File: config.mk
export PLATFORM = asap7
export DESIGN_NAME = core_alu_wide
export DESIGN_NICKNAME = d
export VERILOG_FILES = /design/src/rtl/core_alu_wide.sv
export SDC_FILE = /design/constraint.sdc
export NUM_CORES = 1
export LEC_CHECK = 0
export BUFFER_PORTS_ARGS = -buffer_cell BUFx2_ASAP7_75t_R
export CAP_MARGIN = 20
export CORE_MARGIN = 0.5
export CORE_UTILIZATION = 54
export CORNER = WC
export DETAILED_ROUTE_END_ITERATION = 10
export GPL_TIMING_DRIVEN = 1
export PLACE_DENSITY = 0.89
export SLEW_MARGIN = 40
export SYNTH_ARGS = -nofsm -noshare
export SYNTH_HDL_FRONTEND = slang
export SYNTH_SLANG_ARGS = --single-unit
File: constraint.sdc
# times in ps, capacitances in fF
create_clock -name I_clk -period 890 [get_ports I_clk]
set_input_delay 44.5 -clock I_clk [delete_from_list [all_inputs] [get_ports I_clk]]
set_output_delay 44.5 -clock I_clk [all_outputs]
set_load 2 [all_outputs]
File: src/rtl/core_alu_wide.sv
// Slice-serial wide ALU: runs the 16 core ALU ops on WIDTH-bit operands, SLICE bits per clock,
// carrying the carry/shift bit between slices in a single register.
module core_alu_wide #(
  parameter int WIDTH = 16,
  parameter int SLICE = 8
) (
  input  logic             I_clk,
  input  logic             I_reset,
  input  logic             I_valid,
  output logic             O_ready,
  input  logic [3:0]       I_op,
  input  logic [WIDTH-1:0] I_lhs,
  input  logic [WIDTH-1:0] I_rhs,
  input  logic [3:0]       I_flags,
  output logic             O_valid,
  input  logic             I_ready,
  output logic [WIDTH-1:0] O_result,
  output logic [3:0]       O_flags
);
  localparam int NSLICE = WIDTH / SLICE;
  localparam int CW     = (NSLICE > 1) ? $clog2(NSLICE) : 1;

  localparam logic [3:0] OP_NOP = 4'd0,  OP_ADC = 4'd1,  OP_SBC = 4'd2,  OP_INC = 4'd3;
  localparam logic [3:0] OP_DEC = 4'd4,  OP_CMP = 4'd5,  OP_BIT = 4'd6,  OP_AND = 4'd7;
  localparam logic [3:0] OP_OR  = 4'd8,  OP_XOR = 4'd9,  OP_ROL = 4'd10, OP_ROR = 4'd11;
  localparam logic [3:0] OP_ASL = 4'd12, OP_LSR = 4'd13, OP_TXR = 4'd14, OP_TXL = 4'd15;

  if (WIDTH < 2 || (WIDTH % SLICE) != 0) begin : g_param_check
    $error("core_alu_wide: WIDTH must be >= 2 and a multiple of SLICE");
  end

  typedef enum logic [1:0] {S_IDLE = 2'd0, S_EXEC = 2'd1, S_DONE = 2'd2} state_t;

  state_t           state_q, state_d;
  logic [CW-1:0]    cnt_q, cnt_d;
  logic [WIDTH-1:0] result_q, result_d;
  logic [3:0]       flags_q, flags_d;

  logic [3:0]       op_q, fin_q;
  logic [WIDTH-1:0] a_q, b_q, acc_q, acc_d;
  logic             carry_q, z_q, n_q;

  logic             accept, first, last, msb_first, cin;
  int               idx, sh;
  logic [SLICE-1:0] a_s, b_s, bx, r_s, fv_s;
  logic [SLICE:0]   sum;
  logic             cout, z_now, n_now, v_now;
  logic [3:0]       fin_flags;

  assign O_ready  = (state_q == S_IDLE) && !I_reset;
  assign O_valid  = (state_q == S_DONE);
  assign O_result = result_q;
  assign O_flags  = flags_q;
  assign accept   = I_valid && O_ready;

  always_comb begin
    first     = (cnt_q == '0);
    last      = (cnt_q == CW'(NSLICE - 1));
    msb_first = (op_q == OP_ROR) || (op_q == OP_LSR);
    idx       = msb_first ? (NSLICE - 1 - int'(cnt_q)) : int'(cnt_q);
    sh        = idx * SLICE;
    a_s       = SLICE'(a_q >> sh);
    b_s       = SLICE'(b_q >> sh);

    // Carry seed for the first slice; afterwards the chained carry/shift bit is used.
    cin = carry_q;
    if (first) begin
      case (op_q)
        OP_ADC, OP_SBC, OP_ROL, OP_ROR: cin = fin_q[0];
        OP_INC, OP_CMP:                 cin = 1'b1;
        default:                        cin = 1'b0;
      endcase
    end

    case (op_q)
      OP_ADC:         bx = b_s;
      OP_SBC, OP_CMP: bx = ~b_s;
      OP_DEC:         bx = '1;
      default:        bx = '0;
    endcase
    sum = {1'b0, a_s} + {1'b0, bx} + {{SLICE{1'b0}}, cin};

    r_s  = a_s;
    fv_s = a_s;
    cout = cin;
    case (op_q)
      OP_ADC, OP_SBC, OP_INC, OP_DEC: begin
        r_s = sum[SLICE-1:0]; fv_s = sum[SLICE-1:0]; cout = sum[SLICE];
      end
      OP_CMP: begin
        fv_s = sum[SLICE-1:0]; cout = sum[SLICE];
      end
      OP_BIT: fv_s = a_s & b_s;
      OP_AND: begin r_s = a_s & b_s; fv_s = a_s & b_s; end
      OP_OR:  begin r_s = a_s | b_s; fv_s = a_s | b_s; end
      OP_XOR: begin r_s = a_s ^ b_s; fv_s = a_s ^ b_s; end
      OP_ROL, OP_ASL: begin
        {cout, r_s} = {a_s, cin}; fv_s = r_s;
      end
      OP_ROR, OP_LSR: begin
        {r_s, cout} = {cin, a_s}; fv_s = r_s;
      end
      OP_TXR, OP_TXL: begin r_s = b_s; fv_s = b_s; end
      default: ;
    endcase

    z_now = (first ? 1'b1 : z_q) & (fv_s == '0);
    n_now = (idx == NSLICE - 1) ? fv_s[SLICE-1] : n_q;
    v_now = (a_s[SLICE-1] == bx[SLICE-1]) && (sum[SLICE-1] != a_s[SLICE-1]);
    acc_d = (first ? '0 : acc_q) | (WIDTH'(r_s) << sh);

    case (op_q)
      OP_ADC, OP_SBC:
        fin_flags = {n_now, v_now, z_now, cout};
      OP_INC, OP_DEC, OP_AND, OP_OR, OP_XOR, OP_TXR:
        fin_flags = {n_now, fin_q[2], z_now, fin_q[0]};
      OP_CMP, OP_ROL, OP_ROR, OP_ASL, OP_LSR:
        fin_flags = {n_now, fin_q[2], z_now, cout};
      OP_BIT:
        fin_flags = {b_q[WIDTH-1], b_q[WIDTH-2], z_now, fin_q[0]};
      default:
        fin_flags = fin_q;
    endcase
  end

  always_comb begin
    state_d  = state_q;
    cnt_d    = cnt_q;
    result_d = result_q;
    flags_d  = flags_q;
    case (state_q)
      S_IDLE: if (accept) begin
        state_d = S_EXEC;
        cnt_d   = '0;
      end
      S_EXEC: if (last) begin
        state_d  = S_DONE;
        cnt_d    = '0;
        result_d = acc_d;
        flags_d  = fin_flags;
      end else begin
        cnt_d = cnt_q + CW'(1);
      end
      S_DONE: if (I_ready) state_d = S_IDLE;
      default: state_d = S_IDLE;
    endcase
  end

  always_ff @(posedge I_clk or posedge I_reset) begin
    if (I_reset) begin
      state_q  <= S_IDLE;
      cnt_q    <= '0;
      result_q <= '0;
      flags_q  <= '0;
    end else begin
      state_q  <= state_d;
      cnt_q    <= cnt_d;
      result_q <= result_d;
      flags_q  <= flags_d;
    end
  end

  // Operand latches and slice accumulators carry no reset: every op reseeds them.
  always_ff @(posedge I_clk) begin
    if (accept) begin
      op_q  <= I_op;
      a_q   <= I_lhs;
      b_q   <= I_rhs;
      fin_q <= I_flags;
    end
    if (state_q == S_EXEC) begin
      carry_q <= cout;
      z_q     <= z_now;
      n_q     <= n_now;
      acc_q   <= acc_d;
    end
  end
endmodule

==> impl_metrics.csv, run 1 <==
group,metric,value,unit
place,place_hpwl,1.35,mm
logic_synthesis,synth_top_area_share,20.9,%
logic_synthesis,synth.distinct_cells,46,
floorplan,io_pins,66,
grt,grtUsageTotal,12.5,%
clock_network,clock-root-buffer,"BUFx4",
timing,fin_ws,31.5,ps
logic_synthesis,yosysMostFrequentCell,"AO21x1",
critical_path,worst_ep_required_time,960,ps
timing,rsz0062_at_grt,"false",
logic_synthesis,synth.area.top_cells,"DFFHQNx1 21%, DFFASRHQNx1 11%, AO21x1 7.5%, NOR2x1 5.8%, AOI21x1 5.1%",
logic_synthesis,synth-seq-area-share,31.4,%
clock_network,tritoncts,"built",
floorplan,die_h,13.4,um
timing,fmax,1160,MHz
clock_network,cts_buffers,9,
place,numPlacedInstances,811,
clock_network,insertion_delay,97,ps
timing,layout_min_cycle_time,858,ps
clock_network,clk_path_buf_depth,2,
routing,first_iter_violations,194,
timing,fin_tns_setup,0,ps
place,io_buffers,65,
critical_path,crit_fanout,15,
grt,grt_overflow,0,
logic_synthesis,avgSynthCellArea,0.123,um2
grt,grt_pass1_wl,2.91,mm
place,place.gp.congestion,0.619,
logic_synthesis,synth_top_area_cell,"DFFHQNx1",
grt,grt_pass1_vias,6251,
floorplan,core_area,150,um2
layout,final_cell_count_no_fill,908,
timing,fin_crit_sh,96.5,%
critical_path,end_kind,"flip-flop",
critical_path,start_kind,"flip-flop",
logic_synthesis,async_reset_ff_share,28.0,%
grt,grt_max_degree,59,
critical_path,arrival,929,ps
routing,routedWlPerCell,2.02,um
layout,layout.nets,859,
routing,num_vias,7041,
logic_synthesis,yosys-top-cells-count,"71 x AO21x1, 59 x DFFHQNx1, 57 x INVx1",
clock_network,htreeDepth,3,
routing,routed_via_density,7.75,
clock_network,cts_setup_buffers,0,
layout,diodes,0,
outcome,outcome,"complete, no violations",
logic_synthesis,synth_flop_cell,"DFFHQNx1",
floorplan,start_util,55.2,%
critical_path,cp_cell_sequence,"BUFx2 > NAND2x1 > OR3x1 > OR3x1 > OA211x2 > FAx1 > INVx1 > FAx1 > INVx1 > NAND2x1 > OA31x2 > AO21x1 > XNOR2x1 > OR4x1 > OR4x1 > AOI21x1 > AO21x2",
hold_path,hp-class,"input pin to flip-flop",
timing,setup_viol,0,
routing,drc,0,
routing,antenna_left,0,
timing,worst_slew_pin_slew,171,ps
routing,totalWireLength,1.84,mm
timing,fin_worst_skew,6.94,ps
layout,drive_gt1_share,38.5,%
floorplan,dieArea,178,um2
logic_synthesis,ys_seq_elements,82,
floorplan,fp.dieW,13.4,um
timing,drv_slew,0,
job,maxCapViolCount,0,
logic_synthesis,yosysWarningCount,1,
logic_synthesis,syn_inst,669,
layout,fillers,701,
routing,dr.pass1.iters,4,
critical_path,slowest_delay,94,ps
layout,area_growth,16.7,%
critical_path,critPathSlowestCell,"DFFHQNx1",
layout,design_area,96.3,um2
clock_network,clk_pin_slew,39,ps
timing,finalHoldViolCount,0,
place,pre_cts_slack,36.0,ps
timing,slew_headroom,46.5,%
logic_synthesis,syn_area,82.5,um2
floorplan,rows,45,
critical_path,critPathKind,"flip-flop to flip-flop",
clock_network,cts_sinks,82,
place,post_dp_cell_area,88.2,um2
placed cells by master, fill, tap and decap left out, drive strengths merged, types with 3 or more instances in the layout:
cell type    n
AOI22        5
AO222        5
XNOR2       11
OR3         13
TIEHI       23
OA211       34
AO32        18
DFFHQN      59
AND2        24
AO22         3
AOI221       6
BUF        187
OA33         3
AO221       13
OR2         16
OAI21        8
AOI21       36
AND3        34
AO21        72
INV         62
MAJ          3
OA21        18
DFFASRHQN   23
OR4         18
NAND2       33
NAND3        3
NOR2        55
AND4        21
state kept, by name (all words and copies together) (netlist names):
name	flops
O_result	16
a_q	16
acc_q	16
b_q	16
O_flags	4
fin_q	4
op_q	4
state_q	2
carry_q	1
cnt_q	1
n_q	1
z_q	1
kinds of logic after synthesis:
| group | count (synthesis) | share of synthesized area [%] |
|---|---|---|
| buffers and inverters | 122 | 9.14 |
| AO/OA/AOI/OAI | 229 | 31.9 |
| other | 1 | 0.0530 |
| flip-flops | 82 | 31.4 |
| adder cells (fa/ha/maj) | 5 | 0.972 |
| XOR/XNOR | 12 | 2.37 |
| AND/OR/NAND/NOR | 218 | 24.2 |
routing by layer:
metal / wire length, um / vias to the layer above / global-route usage (%)
M1: - / 2661 / -
M2: 600 / 3730 / 28.2
M3: 959 / 577 / 26.0
M4: 221 / 71 / 2.92
M5: 52 / 2 / 3.58
M6: 1 / 0 / 0
M7: 0 / - / 0
cell type report:
cell class / count / area [um2] / area share [%]
tie cells: 23 / 1.01 / 1.05
flip-flops and latches: 82 / 25.9 / 26.9
well taps: 90 / 2.62 / 2.73
repair buffers: 174 / 13.0 / 13.5
inverters: 59 / 2.62 / 2.73
multi-input cells: 464 / 49.1 / 51.0
clock inverters: 3 / 0.248 / 0.257
clock buffers: 13 / 1.71 / 1.77
worst max-delay path: cells and delay by family (launching register included):
kind            cells  cell delay [ps]
xor+xnor            1               25
buf+inv             3              139
compound gates      5              201
simple gates        6              283
flops               1               94
fa+ha+maj           2               86
metrics by stage:
step | hold WS [ps] | utilization (%)
detailed placement | 83.0 | 59.0
global route | -1.20 | 64.3
floorplan | 57.2 | -
CTS | 0.129 | 62.5
global placement | 82.3 | 58.8
finish | 4.94 | 64.3
timing repair:
| action | in CTS | in global routing |
|---|---|---|
| hold buffers | 46 | 33 |
| endpoints found under the hold margin | 41 | 33 |
| gates resized for setup | 0 | 1 |
| endpoints found under the setup margin | 0 | 1 |
path summary, 6_finish.rpt:
path	startpoint	to	slack [ps]	depth (start not counted)
min in group asynchronous	I_reset	O_result[15]	8	3
min	I_op[3]	op_q[3]	5	3
max	op_q[3]	O_flags[1]	32	17
max in group asynchronous	I_reset	O_result[11]	837	3
max reg2reg	op_q[3]	O_flags[1]	32	17
min reg2reg	O_result[8]	O_result[8]	83	1
Power of run 1 is not shown: default switching activity piles up to over one toggle a cycle in this logic, so the estimate is an artifact.
==> run 2: changes to the inputs <==
- ABC_CLOCK_PERIOD_IN_PS: not set -> 800
- CORE_UTILIZATION: 54 -> 60
- PLACE_DENSITY: 0.89 -> 0.93
- clock period: 890 -> 800 ps (I/O delays scaled with it)
==> run 2 against run 1 <==
Net effect: the flow now finishes with violations (setup timing); global-route usage rose by 2.5 points; routed wire length is 9.3% higher; core utilization increased by 9.3 points; largest cell class unchanged; critical path depth is the same; first-iteration DRC count grew 23%; hold slack got worse by 3.5 ps; die area down 9.3%; flip-flop and latch count unchanged; final cell count is 4.7% higher; maximum frequency is essentially flat; sequential share of layout area down 0.94 points; clock skew up 1.4 ps.
==> impl_metrics.csv, run 2 (synthesized netlist as in run 1, its figures left out) <==
group,metric,value,unit
outcome,outcome,"finished, violations left",
outcome,violations,"setup timing",
grt,grt_max_degree,52,
timing,layout_min_cycle_time,859,ps
floorplan,rows,43,
layout,fillers,559,
place,place_hpwl,1.36,mm
critical_path,worstSetupStartpoint,"op_q[2]",
clock_network,insertion_delay,98,ps
timing,slew_headroom,47.8,%
critical_path,worstReg2RegEnd,"O_flags[1]",
timing,fmax,1160,MHz
routing,num_vias,7385,
layout,multiInputGateArea,49.1,um2
clock_network,cts_buffers,9,
critical_path,rrSetupSlack,-59,ps
critical_path,crit_fanout,4,
grt,grt_overflow,0,
layout,area_growth,20.9,%
critical_path,critPathKind,"flip-flop to flip-flop",
layout,final_common_cell,"BUFx2",
place,io_buffers,65,
timing,worst_slew_pin_slew,167,ps
grt,grt_pass1_wl,3.16,mm
clock_network,clk_path_buf_depth,2,
routing,routedWlPerCell,2.11,um
timing,fin_worst_skew,8.39,ps
critical_path,start_kind,"flip-flop",
layout,final_core_util,73.7,%
critical_path,endpoint,"O_flags[1]",
job,maxCapViolCount,0,
layout,layout.nets,906,
floorplan,core_area,135,um2
timing,finalHoldViolCount,0,
clock_network,clk_pin_slew,41,ps
timing,drv_slew,0,
floorplan,fp.dieW,12.7,um
timing,setup_viol,23,
clock_network,cts_sinks,82,
place,place.gp.congestion,0.615,
critical_path,worst_ep_required_time,870,ps
critical_path,worstReg2RegStart,"op_q[2]",
grt,grtUsageTotal,15.0,%
clock_network,clock-root-buffer,"BUFx4",
routing,first_iter_violations,238,
layout,ff_latch_area,25.9,um2
timing,fin_crit_sh,107,%
floorplan,start_util,60.9,%
timing,rsz0062_at_grt,"true",
clock_network,tritoncts,"built",
floorplan,die_h,12.7,um
critical_path,arrival,929,ps
floorplan,io_pins,66,
routing,drc,0,
critical_path,worstRegToRegCells,17,
layout,mostFrequentLayoutCells,"199 x BUFx2, 71 x AO21x1, 59 x DFFHQNx1, 57 x INVx1, 55 x NOR2x1",
layout,diodes,0,
routing,dr.pass1.iters,4,
timing,fin_tns_setup,-697,ps
grt,grt_pass1_vias,6758,
routing,antenna_left,0,
clock_network,htreeDepth,3,
routing,routed_via_density,7.77,
critical_path,end_kind,"flip-flop",
hold_path,hp-class,"input pin to asynchronous set/reset pin",
floorplan,dieArea,162,um2
routing,totalWireLength,2.01,mm
timing,fin_ws,-58.5,ps
layout,drive_gt1_share,42.0,%
## run 2: how the worst min path moves through the flow
| stage | depth (start not counted) | slack, ps | endpoint | startpoint |
|---|---|---|---|---|
| 6_report | 3 | 1 | state_q[1] | I_reset |
| 2_1_floorplan | 1 | 53 | fin_q[2] | I_flags[2] |
| 4_1_cts | 3 | 1 | op_q[3] | I_op[3] |
| 3_3_place_gp | 2 | 78 | fin_q[0] | I_flags[0] |
| 5_1_grt | 3 | 4 | cnt_q | I_valid |
| 3_5_place_dp | 2 | 79 | a_q[4] | I_lhs[4] |
## run 2: area by class of cell
type	instances	share of cell area, %
clock buffers	13	1.39
tie cells	23	1.01
repair buffers	221	16.9
well taps	86	2.51
inverters	59	2.63
multi-input cells	464	49.3
flip-flops and latches	82	26.0
clock inverters	3	0.278
## run 2: worst max-delay path, stage by stage, from the launching register on
cell	delay (ps)
DFFHQNx1	115
XNOR2x1	55
OR3x1	59
AND3x4	48
OR3x1	43
OA211x2	59
FAx1	37
INVx1	35
FAx1	48
INVx1	27
NAND2x1	19
OA31x2	45
AO21x1	35
XNOR2x1	21
OR4x1	61
OR4x1	63
AOI21x1	24
AO21x2	36
## run 2: through the flow
step	cells	hold WS, ps	area [um2]	setup WS [ps]
after global routing	951	3.62	99.8	-69.4
after CTS	941	1.07	98.8	-24.2
after detailed placement	843	78.7	91.1	-24.0
after global placement	839	78.2	90.6	-10.5
after floorplan	691	52.7	84.2	-122
final	951	1.42	99.8	-58.5
## run 2: layer usage
layer  wire length [um]  track usage, %  vias to the layer above
M6                    0               0                        0
M1                    -               -                     2754
M7                    0               0                        -
M2                  615            31.2                     3868
M4                  249            4.38                       83
M5                   55            3.70                        0
M3                 1090            33.3                      680
## run 2: what timing repair did
action	4_1_cts	5_1_grt
pin swaps	6	19
resized for setup	3	10
cloned	0	0
setup buffers	2	8
setup endpoints to repair	11	24
hold buffers	80	2
hold endpoints to repair	41	2
Power of run 2 is left out for the same reason.
